This run uses the ASAP7 PDK with modified .lib files. The gates' delay, capacitance and power values were changed, so the results differ from those of the original ASAP7. The other PDK files (.lef, .gds, wire RC) are unchanged.

### src/rtl/dot_product_pkg.sv
// ============================================================================
//  Module      : dot_product_pkg
//  Description : Shared constants, FSM state type and result-reduction helper
//                for the dot_product block.
//  Contents    : DP_* default width constants, dp_state_e (IDLE/DONE),
//                dp_saturate() unsigned clamp helper.
//  Revision    : 1.0 - initial release
// ============================================================================
`default_nettype none

package dot_product_pkg;

  localparam int DP_DATA_WIDTH           = 32;
  localparam int DP_VECTOR_WIDTH         = 4;
  localparam int DP_VECTOR_ELEMENT_WIDTH = 8;
  localparam int DP_ADDR_WIDTH           = 5;
  localparam int DP_RESULT_WIDTH         = 2 * DP_VECTOR_ELEMENT_WIDTH;

  typedef enum logic [0:0] {
    S_IDLE = 1'b0,
    S_DONE = 1'b1
  } dp_state_e;

  // Clamp an unsigned sum to the largest value representable in rw bits.
  // Widths of 64 or more pass the sum through untouched.
  function automatic logic [63:0] dp_saturate(input logic [63:0] sum,
                                              input int unsigned rw);
    logic [63:0] max_v;
    if (rw >= 64) begin
      return sum;
    end
    max_v = (64'd1 << rw) - 64'd1;
    return (sum > max_v) ? max_v : sum;
  endfunction

endpackage

`default_nettype wire

### src/rtl/dot_product_lane.sv
// ============================================================================
//  Module      : dot_product_lane
//  Description : One unsigned element multiplier of the dot-product datapath.
//  Ports       : a_i    [ELEM_WIDTH-1:0]    element of vector A
//                b_i    [ELEM_WIDTH-1:0]    element of vector B
//                prod_o [2*ELEM_WIDTH-1:0]  full-width unsigned product
//  Revision    : 1.0 - initial release
// ============================================================================
`default_nettype none

module dot_product_lane #(
  parameter int ELEM_WIDTH = 8
) (
  input  logic [ELEM_WIDTH-1:0]   a_i,
  input  logic [ELEM_WIDTH-1:0]   b_i,
  output logic [2*ELEM_WIDTH-1:0] prod_o
);

  // Operands are widened first so the product keeps every bit.
  assign prod_o = (2*ELEM_WIDTH)'(a_i) * (2*ELEM_WIDTH)'(b_i);

endmodule

`default_nettype wire

### src/rtl/dot_product.sv
// ============================================================================
//  Module      : dot_product
//  Description : Registered unsigned dot product of two packed vectors with a
//                one-edge latency, a one-cycle completion pulse and a
//                wrapping completed-operation counter.
//  Ports       : clk                 clock, rising edge
//                rst                 synchronous active-high reset
//                mem1_input          packed vector A
//                mem2_input          packed vector B
//                start_processing    request, sampled every rising edge
//                dot_product_result  registered result
//                processing_done     one-cycle completion pulse
//                op_count            completed operations, wraps
//  Config      : DOT_PRODUCT_SATURATE_EN - when defined, sums above the
//                result range clamp to all-ones; otherwise they truncate.
//  Revision    : 1.0 - initial release
// ============================================================================
`default_nettype none

module dot_product
  import dot_product_pkg::*;
#(
  parameter int DATA_WIDTH           = DP_DATA_WIDTH,
  parameter int VECTOR_WIDTH         = DP_VECTOR_WIDTH,
  parameter int VECTOR_ELEMENT_WIDTH = DP_VECTOR_ELEMENT_WIDTH,
  parameter int ADDR_WIDTH           = DP_ADDR_WIDTH,
  parameter int RESULT_WIDTH         = 2 * VECTOR_ELEMENT_WIDTH
) (
  input  logic                    clk,
  input  logic                    rst,
  input  logic [DATA_WIDTH-1:0]   mem1_input,
  input  logic [DATA_WIDTH-1:0]   mem2_input,
  input  logic                    start_processing,
  output logic [RESULT_WIDTH-1:0] dot_product_result,
  output logic                    processing_done,
  output logic [ADDR_WIDTH-1:0]   op_count
);

  localparam int PROD_W = 2 * VECTOR_ELEMENT_WIDTH;
  // Enough headroom that the full sum of all products never overflows.
  localparam int SUM_W  = PROD_W + $clog2(VECTOR_WIDTH);
  // Leaf count of the adder tree, rounded up to a power of two.
  localparam int NLEAF  = 1 << $clog2(VECTOR_WIDTH);

  // --------------------------------------------------------------------------
  // Datapath: per-element products feeding a binary adder tree.
  // Node 0 is the root; node n has children 2n+1 and 2n+2; leaves start at
  // index NLEAF-1. Unused leaves (non power-of-two widths) are tied to zero.
  // --------------------------------------------------------------------------
  logic [SUM_W-1:0]        w_tree [2*NLEAF-1];
  logic [SUM_W-1:0]        w_sum;
  logic [RESULT_WIDTH-1:0] w_result;

  for (genvar k = 0; k < NLEAF; k++) begin : g_leaf
    if (k < VECTOR_WIDTH) begin : g_lane
      logic [PROD_W-1:0] w_prod;

      dot_product_lane #(
        .ELEM_WIDTH (VECTOR_ELEMENT_WIDTH)
      ) u_lane (
        .a_i    (mem1_input[k*VECTOR_ELEMENT_WIDTH +: VECTOR_ELEMENT_WIDTH]),
        .b_i    (mem2_input[k*VECTOR_ELEMENT_WIDTH +: VECTOR_ELEMENT_WIDTH]),
        .prod_o (w_prod)
      );

      assign w_tree[NLEAF-1+k] = SUM_W'(w_prod);
    end else begin : g_pad
      assign w_tree[NLEAF-1+k] = '0;
    end
  end

  for (genvar n = 0; n < NLEAF-1; n++) begin : g_node
    assign w_tree[n] = w_tree[2*n+1] + w_tree[2*n+2];
  end

  assign w_sum = w_tree[0];

`ifdef DOT_PRODUCT_SATURATE_EN
  assign w_result = RESULT_WIDTH'(dp_saturate(64'(w_sum), RESULT_WIDTH));
`else
  assign w_result = RESULT_WIDTH'(64'(w_sum));
`endif

  // --------------------------------------------------------------------------
  // Control FSM
  // --------------------------------------------------------------------------
  dp_state_e               state_q, state_d;
  logic                    done_q, done_d;
  logic [RESULT_WIDTH-1:0] result_q, result_d;
  logic [ADDR_WIDTH-1:0]   count_q, count_d;

  // State and output registers; reset wins over a coincident start.
  always_ff @(posedge clk) begin
    if (rst) begin
      state_q  <= S_IDLE;
      done_q   <= 1'b0;
      result_q <= '0;
      count_q  <= '0;
    end else begin
      state_q  <= state_d;
      done_q   <= done_d;
      result_q <= result_d;
      count_q  <= count_d;
    end
  end

  // Next-state logic
  always_comb begin
    state_d = state_q;
    case (state_q)
      S_IDLE:  state_d = start_processing ? S_DONE : S_IDLE;
      S_DONE:  state_d = start_processing ? S_DONE : S_IDLE;
      default: state_d = S_IDLE;
    endcase
  end

  // Output logic: done is asserted for every cycle spent in DONE, and each
  // accepted start loads a fresh result and advances the counter.
  always_comb begin
    done_d   = (state_d == S_DONE);
    result_d = result_q;
    count_d  = count_q;
    if (start_processing) begin
      result_d = w_result;
      count_d  = count_q + ADDR_WIDTH'(1);
    end
  end

  assign dot_product_result = result_q;
  assign processing_done    = done_q;
  assign op_count           = count_q;

endmodule

`default_nettype wire

### config.mk
export PLATFORM = asap7
export DESIGN_NAME = dot_product
export DESIGN_NICKNAME = d
export VERILOG_FILES = /design/src/rtl/dot_product_pkg.sv /design/src/rtl/dot_product_lane.sv /design/src/rtl/dot_product.sv
export SDC_FILE = /design/constraint.sdc
export NUM_CORES = 1
export LEC_CHECK = 0
export BC_NLDM_LIB_FILES = /design/modified/asap7sc7p5t_AO_RVT_FF_nldm_211120.lib /design/modified/asap7sc7p5t_INVBUF_RVT_FF_nldm_220122.lib /design/modified/asap7sc7p5t_OA_RVT_FF_nldm_211120.lib /design/modified/asap7sc7p5t_SIMPLE_RVT_FF_nldm_211120.lib /design/modified/asap7sc7p5t_SEQ_RVT_FF_nldm_220123.lib
export BUFFER_PORTS_ARGS = -buffer_cell BUFx2_ASAP7_75t_R
export CAP_MARGIN = 20
export CORE_UTILIZATION = 60
export CORNER = BC
export CTS_CLUSTER_DIAMETER = 25
export DETAILED_ROUTE_END_ITERATION = 16
export PLACE_DENSITY_LB_ADDON = 0.08
export RECOVER_POWER = 25
export SLEW_MARGIN = 10
export SYNTH_ARGS = -nofsm -noshare
export SYNTH_HDL_FRONTEND = slang
export SYNTH_SLANG_ARGS = --single-unit
### constraint.sdc
# times in ps, capacitances in fF
create_clock -name clk -period 580 [get_ports clk]
set_input_delay 58 -clock clk [delete_from_list [all_inputs] [get_ports clk]]
set_output_delay 58 -clock clk [all_outputs]
set_load 2 [all_outputs]
### asap7_excerpts/config.mk
# Some lines of asap7/config.mk
# A value set with ?= is a default, which the design's own settings replace.
export DONT_USE_CELLS          = *x1p*_ASAP7* *xp*_ASAP7*
export DONT_USE_CELLS          += SDF* ICG*
export PLACE_DENSITY ?= 0.60
export MIN_ROUTING_LAYER       ?= M2
export MIN_CLK_ROUTING_LAYER   ?= M4
export MAX_ROUTING_LAYER       ?= M7
### asap7_excerpts/tech.lef
# Some lines of asap7/lef/asap7_tech_1x_201209.lef
LAYER M2
  TYPE ROUTING ;
  DIRECTION HORIZONTAL ;
  WIDTH 0.018 ;
  PITCH 0.045 0.036 ;
END M2
LAYER M3
  TYPE ROUTING ;
  DIRECTION VERTICAL ;
  PITCH 0.036 ;
  WIDTH 0.018 ;
END M3
LAYER M4
  TYPE ROUTING ;
  DIRECTION HORIZONTAL ;
  PITCH 0.048 ;
  WIDTH 0.024 ;
END M4
LAYER M5
  TYPE ROUTING ;
  DIRECTION VERTICAL ;
  PITCH 0.048 ;
  WIDTH 0.024 ;
END M5
LAYER M6
  TYPE ROUTING ;
  DIRECTION HORIZONTAL ;
  PITCH 0.064 ;
  WIDTH 0.032 ;
END M6
LAYER M7
  TYPE ROUTING ;
  DIRECTION VERTICAL ;
  PITCH 0.064 ;
  WIDTH 0.032 ;
  TYPE ROUTING ;
  DIRECTION VERTICAL ;
END M7
# Some lines of asap7/lef/asap7sc7p5t_28_R_1x_220121a.lef
SITE asap7sc7p5t
  CLASS CORE ;
  SIZE 0.054 BY 0.270 ;
END asap7sc7p5t
### asap7_excerpts/setRC.tcl
# Some lines of asap7/setRC.tcl
# kohm/um and fF/um, for estimates until the routed wires are extracted.
set_layer_rc -layer M2 -resistance 4.62311E-02 -capacitance 1.84542E-01
set_layer_rc -layer M3 -resistance 3.63251E-02 -capacitance 1.53955E-01
set_layer_rc -layer M4 -resistance 2.03083E-02 -capacitance 1.89434E-01
set_layer_rc -layer M5 -resistance 1.93005E-02 -capacitance 1.71593E-01
set_layer_rc -layer M6 -resistance 1.18619E-02 -capacitance 1.76146E-01
set_layer_rc -layer M7 -resistance 1.25311E-02 -capacitance 1.47030E-01
set_wire_rc -signal -resistance 3.23151E-02 -capacitance 1.73323E-01
set_wire_rc -clock -resistance 5.13971E-02 -capacitance 1.44549E-01
### asap7_excerpts/modified/cells.lib
/* modified .lib (not the original values) */
/* Excerpt of the modified library that the flow read. Cells: for some kinds of gate, the type with
   the most total area after synthesis. It also covers part of the worst setup path after synthesis.
   Delay tables are given for some arcs of that path, cut to the rows and columns near its slews and
   loads. Of an arc's conditions, only those that set its delay on the path are kept. Further tables
   are examples, with their first few index points only. Units and nominal conditions, the same in
   each file, are given once. Other cells, attributes and tables are omitted. */
/* /design/modified/asap7sc7p5t_AO_RVT_FF_nldm_211120.lib (modified) */
library (asap7sc7p5t_AO_RVT_FF_nldm_211120) {
  delay_model : table_lookup;
  capacitive_load_unit (1,ff);
  leakage_power_unit : "1pW";
  time_unit : "1ps";
  voltage_unit : "1V";
  nom_voltage : 0.77;
  lu_table_template (delay_template_7x7_x1) {
    variable_1 : input_net_transition;
    variable_2 : total_output_net_capacitance;
  }
  cell (AO21x1_ASAP7_75t_R) {
    area : 0.08748;
    leakage_power () {
      value : 62.3315;
    }
    pin (Y) {
      direction : output;
      function : "(A1 * A2) + (B)";
      timing () {
        related_pin : "A1";
        timing_sense : positive_unate;
        timing_type : combinational;
        cell_rise (delay_template_7x7_x1) {
          index_1 ("5, 10");
          index_2 ("0.72, 1.44, 2.88");
          values ( \
            "8.73691, 10.3487, 13.2356", \
            "9.35901, 10.9734, 13.8565" \
          );
        }
      }
    }
    pin (A1) {
      direction : input;
      capacitance : 0.514607;
      rise_capacitance : 0.514607;
      fall_capacitance : 0.507626;
    }
    pin (A2) {
      direction : input;
      capacitance : 0.526364;
      rise_capacitance : 0.526364;
      fall_capacitance : 0.526221;
    }
    pin (B) {
      direction : input;
      capacitance : 0.526604;
      rise_capacitance : 0.520259;
      fall_capacitance : 0.526604;
    }
  }
}
/* /design/modified/asap7sc7p5t_INVBUF_RVT_FF_nldm_220122.lib (modified) */
library (asap7sc7p5t_INVBUF_RVT_FF_nldm_211120) {
  lu_table_template (delay_template_7x7_x1) {
    variable_1 : input_net_transition;
    variable_2 : total_output_net_capacitance;
  }
  power_lut_template (power_template_7x7_x1) {
    variable_1 : input_transition_time;
    variable_2 : total_output_net_capacitance;
  }
  cell (BUFx2_ASAP7_75t_R) {
    area : 0.0729;
    leakage_power () {
      value : 70.4527;
    }
    pin (Y) {
      direction : output;
      function : "A";
      timing () {
        related_pin : "A";
        timing_sense : positive_unate;
        timing_type : combinational;
        cell_fall (delay_template_7x7_x1) {
          index_1 ("5, 10, 20");
          index_2 ("1.44, 2.88, 5.76, 11.52");
          values ( \
            "12.9932, 15.1373, 18.8384, 25.5721", \
            "14.582, 16.7277, 20.4004, 27.1321", \
            "17.6138, 19.768, 23.4433, 30.134" \
          );
        }
      }
    }
    pin (A) {
      direction : input;
      capacitance : 0.513567;
      rise_capacitance : 0.513567;
      fall_capacitance : 0.513268;
    }
  }
  cell (INVx1_ASAP7_75t_R) {
    area : 0.04374;
    leakage_power () {
      value : 24.7883;
    }
    pin (Y) {
      direction : output;
      function : "!A";
      timing () {
        related_pin : "A";
        timing_sense : negative_unate;
        timing_type : combinational;
        cell_rise (delay_template_7x7_x1) {
          index_1 ("5, 10, 20");
          index_2 ("1.44, 2.88");
          values ( \
            "7.38976, 11.3761", \
            "9.12331, 13.0917", \
            "12.0168, 16.7173" \
          );
        }
      }
      internal_power () {
        related_pin : "A";
        rise_power (power_template_7x7_x1) {
          index_1 ("5, 10, 20");
          index_2 ("0.72, 1.44");
          values ( \
            "0.0936684, 0.0964698", \
            "0.0901866, 0.0918726", \
            "0.0914028, 0.0920616" \
          );
        }
      }
    }
    pin (A) {
      direction : input;
      capacitance : 0.464927;
      rise_capacitance : 0.464901;
      fall_capacitance : 0.464927;
    }
  }
}
/* /design/modified/asap7sc7p5t_OA_RVT_FF_nldm_211120.lib (modified) */
library (asap7sc7p5t_OA_RVT_FF_nldm_211120) {
  lu_table_template (delay_template_7x7_x1) {
    variable_1 : input_net_transition;
    variable_2 : total_output_net_capacitance;
  }
  cell (OA211x2_ASAP7_75t_R) {
    area : 0.11664;
    leakage_power () {
      value : 87.896;
    }
    pin (Y) {
      direction : output;
      function : "(A1 * B * C) + (A2 * B * C)";
      timing () {
        related_pin : "C";
        timing_sense : positive_unate;
        timing_type : combinational;
        when : "(A1 * A2 * B)";
        cell_fall (delay_template_7x7_x1) {
          index_1 ("5, 10, 20");
          index_2 ("1.44, 2.88, 5.76");
          values ( \
            "22.5293, 24.9399, 28.7699", \
            "23.7966, 26.2183, 30.0589", \
            "26.5196, 28.9453, 32.7734" \
          );
        }
      }
    }
    pin (A1) {
      direction : input;
      capacitance : 0.38964;
      rise_capacitance : 0.38638;
      fall_capacitance : 0.38964;
    }
    pin (A2) {
      direction : input;
      capacitance : 0.410702;
      rise_capacitance : 0.410448;
      fall_capacitance : 0.410702;
    }
    pin (B) {
      direction : input;
      capacitance : 0.314652;
      rise_capacitance : 0.314652;
      fall_capacitance : 0.30981;
    }
    pin (C) {
      direction : input;
      capacitance : 0.322028;
      rise_capacitance : 0.322028;
      fall_capacitance : 0.316182;
    }
  }
}
/* /design/modified/asap7sc7p5t_SIMPLE_RVT_FF_nldm_211120.lib (modified) */
library (asap7sc7p5t_SIMPLE_RVT_FF_nldm_250407) {
  lu_table_template (delay_template_7x7) {
    variable_1 : input_net_transition;
    variable_2 : total_output_net_capacitance;
  }
  power_lut_template (power_template_7x7) {
    variable_1 : input_transition_time;
    variable_2 : total_output_net_capacitance;
  }
  cell (AND2x2_ASAP7_75t_R) {
    area : 0.08748;
    cell_leakage_power : 96.8729;
    leakage_power () {
      value : 96.8729;
    }
    pin (Y) {
      direction : output;
      function : "(A * B)";
      timing () {
        related_pin : "A";
        timing_sense : positive_unate;
        timing_type : combinational;
        cell_rise (delay_template_7x7) {
          index_1 ("5, 10, 20");
          index_2 ("1.44, 2.88");
          values ( \
            "10.1153, 11.8473", \
            "10.7904, 12.5208", \
            "11.9954, 13.7349" \
          );
        }
      }
      internal_power () {
        related_pin : "B";
        rise_power (power_template_7x7) {
          index_1 ("5, 10, 20");
          index_2 ("1.44, 2.88, 5.76");
          values ( \
            "0.508177, 0.525147, 0.541481", \
            "0.500493, 0.515326, 0.533313", \
            "0.490823, 0.499998, 0.519263" \
          );
        }
      }
    }
    pin (A) {
      direction : input;
      capacitance : 0.424145;
      rise_capacitance : 0.424145;
      fall_capacitance : 0.415677;
    }
    pin (B) {
      direction : input;
      capacitance : 0.432758;
      rise_capacitance : 0.432104;
      fall_capacitance : 0.432758;
    }
  }
  cell (FAx1_ASAP7_75t_R) {
    area : 0.20412;
    cell_leakage_power : 95.9838;
    leakage_power () {
      value : 95.9838;
    }
    pin (CON) {
      direction : output;
      function : "(!A * !B) + (!A * !CI) + (!B * !CI)";
      internal_power () {
        related_pin : "CI";
        rise_power (power_template_7x7) {
          index_1 ("5, 10");
          index_2 ("0.72, 1.44");
          values ( \
            "0.439761, 0.44279", \
            "0.433289, 0.438039" \
          );
        }
      }
    }
    pin (SN) {
      direction : output;
      function : "(A * B * !CI) + (A * !B * CI) + (!A * B * CI) + (!A * !B * !CI)";
      timing () {
        related_pin : "B";
        timing_sense : non_unate;
        timing_type : combinational;
        cell_fall (delay_template_7x7) {
          index_1 ("5, 10, 20");
          index_2 ("0.72, 1.44, 2.88");
          values ( \
            "17.463, 23.5892, 35.5582", \
            "18.3512, 24.5087, 36.5254", \
            "20.2961, 26.4825, 38.5344" \
          );
        }
      }
    }
    pin (A) {
      direction : input;
      capacitance : 1.81852;
      rise_capacitance : 1.81852;
      fall_capacitance : 1.81685;
    }
    pin (B) {
      direction : input;
      capacitance : 1.99536;
      rise_capacitance : 1.99245;
      fall_capacitance : 1.99536;
    }
    pin (CI) {
      direction : input;
      capacitance : 1.46965;
      rise_capacitance : 1.46765;
      fall_capacitance : 1.46965;
    }
  }
  cell (NAND2x1_ASAP7_75t_R) {
    area : 0.08748;
    cell_leakage_power : 78.8646;
    leakage_power () {
      value : 78.8646;
    }
    pin (Y) {
      direction : output;
      function : "(!A) + (!B)";
    }
    pin (A) {
      direction : input;
      capacitance : 0.938713;
      rise_capacitance : 0.938713;
      fall_capacitance : 0.90942;
    }
    pin (B) {
      direction : input;
      capacitance : 0.940078;
      rise_capacitance : 0.938678;
      fall_capacitance : 0.940078;
    }
  }
  cell (NAND3x1_ASAP7_75t_R) {
    area : 0.16038;
    pin (Y) {
      direction : output;
      function : "(!A) + (!B) + (!C)";
      timing () {
        related_pin : "A";
        timing_sense : negative_unate;
        timing_type : combinational;
        cell_rise (delay_template_7x7) {
          index_1 ("10, 20, 40");
          index_2 ("0.72, 1.44, 2.88");
          values ( \
            "6.37216, 7.90904, 10.8896", \
            "8.17009, 10.1228, 13.2928", \
            "10.7866, 13.317, 17.4323" \
          );
        }
      }
    }
    pin (A) {
      direction : input;
      capacitance : 1.23599;
      rise_capacitance : 1.23215;
      fall_capacitance : 1.23599;
    }
    pin (B) {
      direction : input;
      capacitance : 1.20231;
      rise_capacitance : 1.20231;
      fall_capacitance : 1.16326;
    }
    pin (C) {
      direction : input;
      capacitance : 1.16007;
      rise_capacitance : 1.16007;
      fall_capacitance : 1.11683;
    }
  }
  cell (NOR2x1_ASAP7_75t_R) {
    area : 0.08748;
    cell_leakage_power : 27.065;
    leakage_power () {
      value : 27.065;
    }
    pin (Y) {
      direction : output;
      function : "(!A * !B)";
      timing () {
        related_pin : "A";
        timing_sense : negative_unate;
        timing_type : combinational;
        cell_rise (delay_template_7x7) {
          index_1 ("5, 10, 20");
          index_2 ("0.72, 1.44");
          values ( \
            "5.69748, 7.28375", \
            "6.72087, 8.35777", \
            "8.03932, 9.99096" \
          );
        }
      }
    }
    pin (A) {
      direction : input;
      capacitance : 0.871552;
      rise_capacitance : 0.8422;
      fall_capacitance : 0.871552;
    }
    pin (B) {
      direction : input;
      capacitance : 0.883352;
      rise_capacitance : 0.883352;
      fall_capacitance : 0.881784;
    }
  }
  cell (OR2x2_ASAP7_75t_R) {
    area : 0.08748;
    cell_leakage_power : 86.5072;
    leakage_power () {
      value : 86.5072;
    }
    pin (Y) {
      direction : output;
      function : "(A) + (B)";
    }
    pin (A) {
      direction : input;
      capacitance : 0.465036;
      rise_capacitance : 0.454824;
      fall_capacitance : 0.465036;
    }
    pin (B) {
      direction : input;
      capacitance : 0.463354;
      rise_capacitance : 0.463354;
      fall_capacitance : 0.462892;
    }
  }
  cell (OR4x1_ASAP7_75t_R) {
    area : 0.10206;
    pin (Y) {
      direction : output;
      function : "(A) + (B) + (C) + (D)";
      timing () {
        related_pin : "D";
        timing_sense : positive_unate;
        timing_type : combinational;
        cell_fall (delay_template_7x7) {
          index_1 ("5, 10, 20");
          index_2 ("0.72, 1.44, 2.88");
          values ( \
            "20.3819, 22.6841, 26.4497", \
            "21.0179, 23.3184, 27.08", \
            "22.2229, 24.5297, 28.2911" \
          );
        }
      }
    }
    pin (A) {
      direction : input;
      capacitance : 0.532113;
      rise_capacitance : 0.532113;
      fall_capacitance : 0.530858;
    }
    pin (B) {
      direction : input;
      capacitance : 0.497052;
      rise_capacitance : 0.487737;
      fall_capacitance : 0.497052;
    }
    pin (C) {
      direction : input;
      capacitance : 0.495991;
      rise_capacitance : 0.485729;
      fall_capacitance : 0.495991;
    }
    pin (D) {
      direction : input;
      capacitance : 0.510659;
      rise_capacitance : 0.499503;
      fall_capacitance : 0.510659;
    }
  }
  cell (XNOR2x2_ASAP7_75t_R) {
    area : 0.16038;
    cell_leakage_power : 132.754;
    leakage_power () {
      value : 132.754;
    }
    pin (Y) {
      direction : output;
      function : "(A * B) + (!A * !B)";
    }
    pin (A) {
      direction : input;
      capacitance : 0.865792;
      rise_capacitance : 0.860664;
      fall_capacitance : 0.865792;
    }
    pin (B) {
      direction : input;
      capacitance : 0.811472;
      rise_capacitance : 0.811472;
      fall_capacitance : 0.734574;
    }
  }
  cell (XOR2x2_ASAP7_75t_R) {
    area : 0.16038;
    pin (Y) {
      direction : output;
      function : "(A * !B) + (!A * B)";
      timing () {
        related_pin : "A";
        timing_sense : non_unate;
        timing_type : combinational;
        cell_rise (delay_template_7x7) {
          index_1 ("20, 40");
          index_2 ("1.44, 2.88, 5.76");
          values ( \
            "27.5547, 30.1879, 34.6614", \
            "31.3886, 34.001, 38.463" \
          );
        }
      }
    }
    pin (A) {
      direction : input;
      capacitance : 0.796661;
      rise_capacitance : 0.734975;
      fall_capacitance : 0.796661;
    }
    pin (B) {
      direction : input;
      capacitance : 0.865392;
      rise_capacitance : 0.865392;
      fall_capacitance : 0.86016;
    }
  }
}
/* /design/modified/asap7sc7p5t_SEQ_RVT_FF_nldm_220123.lib (modified) */
library (asap7sc7p5t_SEQ_RVT_FF_nldm_220123) {
  lu_table_template (delay_template_7x7) {
    variable_1 : input_net_transition;
    variable_2 : total_output_net_capacitance;
  }
  cell (DFFHQNx1_ASAP7_75t_R) {
    area : 0.2916;
    leakage_power () {
      value : 82.8839;
    }
    pin (QN) {
      direction : output;
      function : "IQN";
      timing () {
        related_pin : "CLK";
        timing_sense : non_unate;
        timing_type : rising_edge;
        cell_rise (delay_template_7x7) {
          index_1 ("5, 10, 20");
          index_2 ("0.72, 1.44");
          values ( \
            "40.5059, 44.5034", \
            "42.3934, 46.3432", \
            "45.47, 49.47" \
          );
        }
      }
    }
    pin (CLK) {
      direction : input;
      capacitance : 0.51679;
      rise_capacitance : 0.512275;
      fall_capacitance : 0.51679;
    }
    pin (D) {
      direction : input;
      capacitance : 0.615136;
      rise_capacitance : 0.615136;
      fall_capacitance : 0.613063;
    }
    ff (IQN,IQNN) {
      clocked_on : "CLK";
      next_state : "!D";
    }
  }
}
The following results are with the modified .lib, not the original.
======== Use of the excerpt's cells after synthesis ========
instances and area
  library cell                   count  area of all instances (um^2)
  FAx1                           205    41.845
  AND2x2                         240    20.995
  INVx1                          384    16.796
  XNOR2x2                        90     14.434
  BUFx2                          88     6.415
  DFFHQNx1                       22     6.415
  XOR2x2                         34     5.453
  NAND2x1                        49     4.287
  NOR2x1                         42     3.674
  OA211x2                        19     2.216
  AO21x1                         17     1.487
  OR2x2                          7      0.612
  NAND3x1                        2      0.321
  OR4x1                          2      0.204
  types not in the excerpt (15)  129    14.711
  all cells                      1,330  139.866

======== Slew, load and delay along the worst setup path after synthesis ========
Ideal clock, no wire load.
start of the path
  path type ............................... input to register
  arrival at the input port ............... 58.0 ps
arc by arc
  library cell    pins    transitions  input transition (ps)  fanout  load (fF)  cell delay (ps)
  BUFx2           A->Y    fall->fall   0.0                    7       4.46       15.6
  BUFx2           A->Y    fall->fall   13.7                   10      6.61       22.5
  NAND2x1         A->Y    fall->rise   18.8                   2       1.74       11.1
  XNOR2x2         A->Y    rise->fall   13.0                   1       1.82       27.2
  FAx1            A->SN   fall->fall   9.5                    2       1.67       26.8
  XOR2x2          A->Y    fall->rise   21.0                   1       1.82       28.4
  FAx1            A->SN   rise->fall   10.4                   1       0.46       16.8
  INVx1           A->Y    fall->rise   11.2                   1       1.99       11.0
  FAx1            B->SN   rise->fall   15.2                   1       0.46       17.2
  INVx1           A->Y    fall->rise   11.6                   1       1.99       11.1
  FAx1            B->SN   rise->fall   15.3                   1       0.46       17.2
  INVx1           A->Y    fall->rise   11.6                   1       1.99       11.1
  [5 not listed]  --      --           --                     --      --         --
  INVx1           A->Y    fall->rise   11.3                   1       1.82       10.6
  FAx1            A->CON  rise->fall   14.3                   2       1.58       11.3
  INVx1           A->Y    fall->rise   17.2                   1       1.82       12.4
  FAx1            A->CON  rise->fall   15.8                   2       1.91       12.4
  MAJx2           B->Y    fall->fall   19.2                   1       0.96       16.0
  MAJx2           C->Y    fall->fall   5.2                    2       1.31       12.9
  OA21x2          A1->Y   fall->fall   5.9                    2       1.15       13.8
  OA211x2         A2->Y   fall->fall   6.1                    3       1.89       19.4
  OR4x1           D->Y    fall->fall   10.3                   1       0.32       19.8
  OA211x2         C->Y    fall->fall   6.5                    2       1.63       23.2
  OR4x1           D->Y    fall->fall   9.7                    1       1.24       22.6
  NAND3x1         A->Y    fall->rise   10.1                   1       0.62       6.2
at the end point
  data arrival time ....................... 520.8 ps
  data required time ...................... 561.5 ps
  slack ................................... 40.7 ps

The following results are with the modified .lib, not the original.
==> results_dict.tcl <==
set metrics [dict create \
    gr-total-overflow 0 \
    critical_path.startpoint "mem2_input[10]" \
    crit_end "dot_product_result[15]" \
    grt_max_degree 22 \
    gp_congestion 0.578 \
    cp.arrival_ps 537 \
    io_buffer_count 88 \
    critPathKind "primary input to register" \
    finalCritPeriodShare_pct 87.4 \
    drive_above_1_share_pct 39.2 \
    detail_route.wl_per_cell_um 1.61 \
    diodes 0 \
    grtUsageTotal_pct 9.99 \
    skew_ps 1.64 \
    hold_viol 0 \
    drc 0 \
    reg2reg_slack_ps 449 \
    drt_wl_total_mm 2.33 \
    reg2reg_depth 4 \
    coreArea_um2 230 \
    dieArea_um2 298 \
    dr.pass1.iters 4 \
    cp-start-kind "primary input" \
    rsz0062_at_grt "false" \
    setup_viol 0 \
    synthesis.nets 1602 \
    cpMostUsedCell "FAx1" \
    yosysMostFrequentCell "INVx1" \
    final_max_slew_viol_count 0 \
    areaGrowthSynthToFinish_pct 2.56 \
    synth_common_cells "384 x INVx1, 240 x AND2x2, 205 x FAx1" \
    post-cts-setup-buffers 0 \
    clock-root-buffer "BUFx4" \
    worst_slack_ps 73.0 \
    cts-resized-gates 0 \
    rows 56 \
    nets 1606 \
    cts_made_buffers 3 \
    reg2reg_to "op_count[4]" \
    ioPinCount 89 \
    grt_pass1_wl_mm 4.00 \
    max_stage_delay_ps 26 \
    worstReg2RegStart "op_count[0]" \
    die_y_um 17.3 \
    netlist_area_um2 140 \
    ys.flop_type "DFFHQNx1" \
    dp.final_hpwl_mm 2.19 \
    relSlewSlack_pct 71.2 \
    m4_usage_pct 1.82 \
    syn_inst 1330 \
    async_reset_ff_share_pct 0 \
    synth_seq_cells 22 \
    place_ws_ps 21.6 \
    clk_pin_slew_ps 18 \
    status "completed" \
    min-delay-start "rst" \
    drtIter0Drc 250 \
    groute.layer.m2.usage_pct 24.6 \
    antenna_left 0 \
    min_period_ps 507 \
    crit_slowest_cell "XOR2x2" \
    viasPerCell 6.14 \
    cts_tree "built" \
    via_count 8871 \
    h-tree-depth 1 \
    end_kind "register" \
    cts.sinks 22 \
    ctsHoldBuffers 0 \
    hold_class "primary input to register" \
    ctsLongestPathBuffers 2 \
    tightest_slew_ps 92.0 \
    start_util_pct 60.7 \
    fmax_mhz 1970 \
    ys_seq_area_share_pct 4.59 \
    clkLatencyLatePin_ps 39 \
    setup_tns_ps 0 \
    use_m3_pct 20.8 \
    worstPathRequired_ps 610 \
    first_global_vias 8758 \
    synth_area_leaders "FAx1 30%, AND2x2 15%, INVx1 12%, XNOR2x2 10%, BUFx2 4.6%" \
    avgSynthCellArea_um2 0.105 \
    die_w_um 17.3 \
    maxCapViolCount 0 \
    ys_types 29 \
    synth_top_area_share_pct 29.9 \
    grt_busiest_layer "M2" \
    synth.yosys.warnings 1 \
    cp_max_fo 8 \
    synth_top_area_cell "FAx1" \
]
==> worst min path at each step <==
| stage | endpoint | slack (ps) | cells after the start |
|---|---|---|---|
| 3_5_place_dp | dot_product_result[15] | 46 | 2 |
| 6_report | dot_product_result[15] | 27 | 3 |
| 5_1_grt | dot_product_result[15] | 27 | 3 |
| 2_1_floorplan | dot_product_result[15] | 44 | 2 |
| 4_1_cts | dot_product_result[15] | 26 | 3 |
| 3_3_place_gp | dot_product_result[15] | 45 | 2 |
==> per-layer routing <==
metal,part of all wire (%),routed length (um)
M3,51,1190
M2,38,884
M6,0,0
M4,8.6,201
M5,2.4,56
M7,0,0
==> stage by stage <==
stage	utilization, %	std cells	hold WS [ps]	instance area [um2]
floorplan	-	1330	43.9	140
global placement	62.1	1441	45.1	143
detailed placement	62.1	1441	45.7	143
CTS	62.3	1445	26.2	143
global route	62.3	1445	26.6	143
finish	62.3	1445	27.2	143
==> worst max-delay path, delay by kind of cell <==
family,cells,cell delay (ps)
adder cells (fa/ha/maj),10,154
XOR/XNOR,4,100
buffers and inverters,8,98
AND/OR/NAND/NOR,4,64
AO/OA/AOI/OAI,3,59
==> registers in the layout (all words and copies together), names as in the netlist <==
signal and count:
dot_product_result 16, processing_done 1, op_count 5
==> placed cells by master, fill, tap and decap left out, types with 9 or more instances in the layout <==
cell      netlist  final
AOI21x1         9      9
AND3x1         35     35
DFFHQNx1       22     22
INVx1         384    384
BUFx2          88     88
OA21x2         12     12
XNOR2x1        11     11
NAND2x1        49     49
FAx1          205    205
AND2x2        240    240
MAJx2          23     23
AO21x1         17     17
OA211x2        19     19
XNOR2x2        90     90
AND4x1          9      9
NOR2x1         42     42
XOR2x2         34     34
==> logic make-up after synthesis <==
logic type,count (synthesis),synth area share (%)
compound gates,72,5.59
xor+xnor,139,16.1
fa+ha+maj,228,32.1
buf+inv,477,16.9
flops,22,4.59
simple gates,392,24.7
==> layout make-up <==
cell class	count	area [um2]
well taps	112	3.27
repair buffers	92	6.77
clock inverters	1	0.102
multi-input cells	831	110
fillers	1403	86.8
clock buffers	3	0.306
inverters	384	16.8
flip-flops and latches	22	6.42
Power is not shown: default switching activity piles up to over one toggle a cycle in this logic, so the estimate is an artifact.
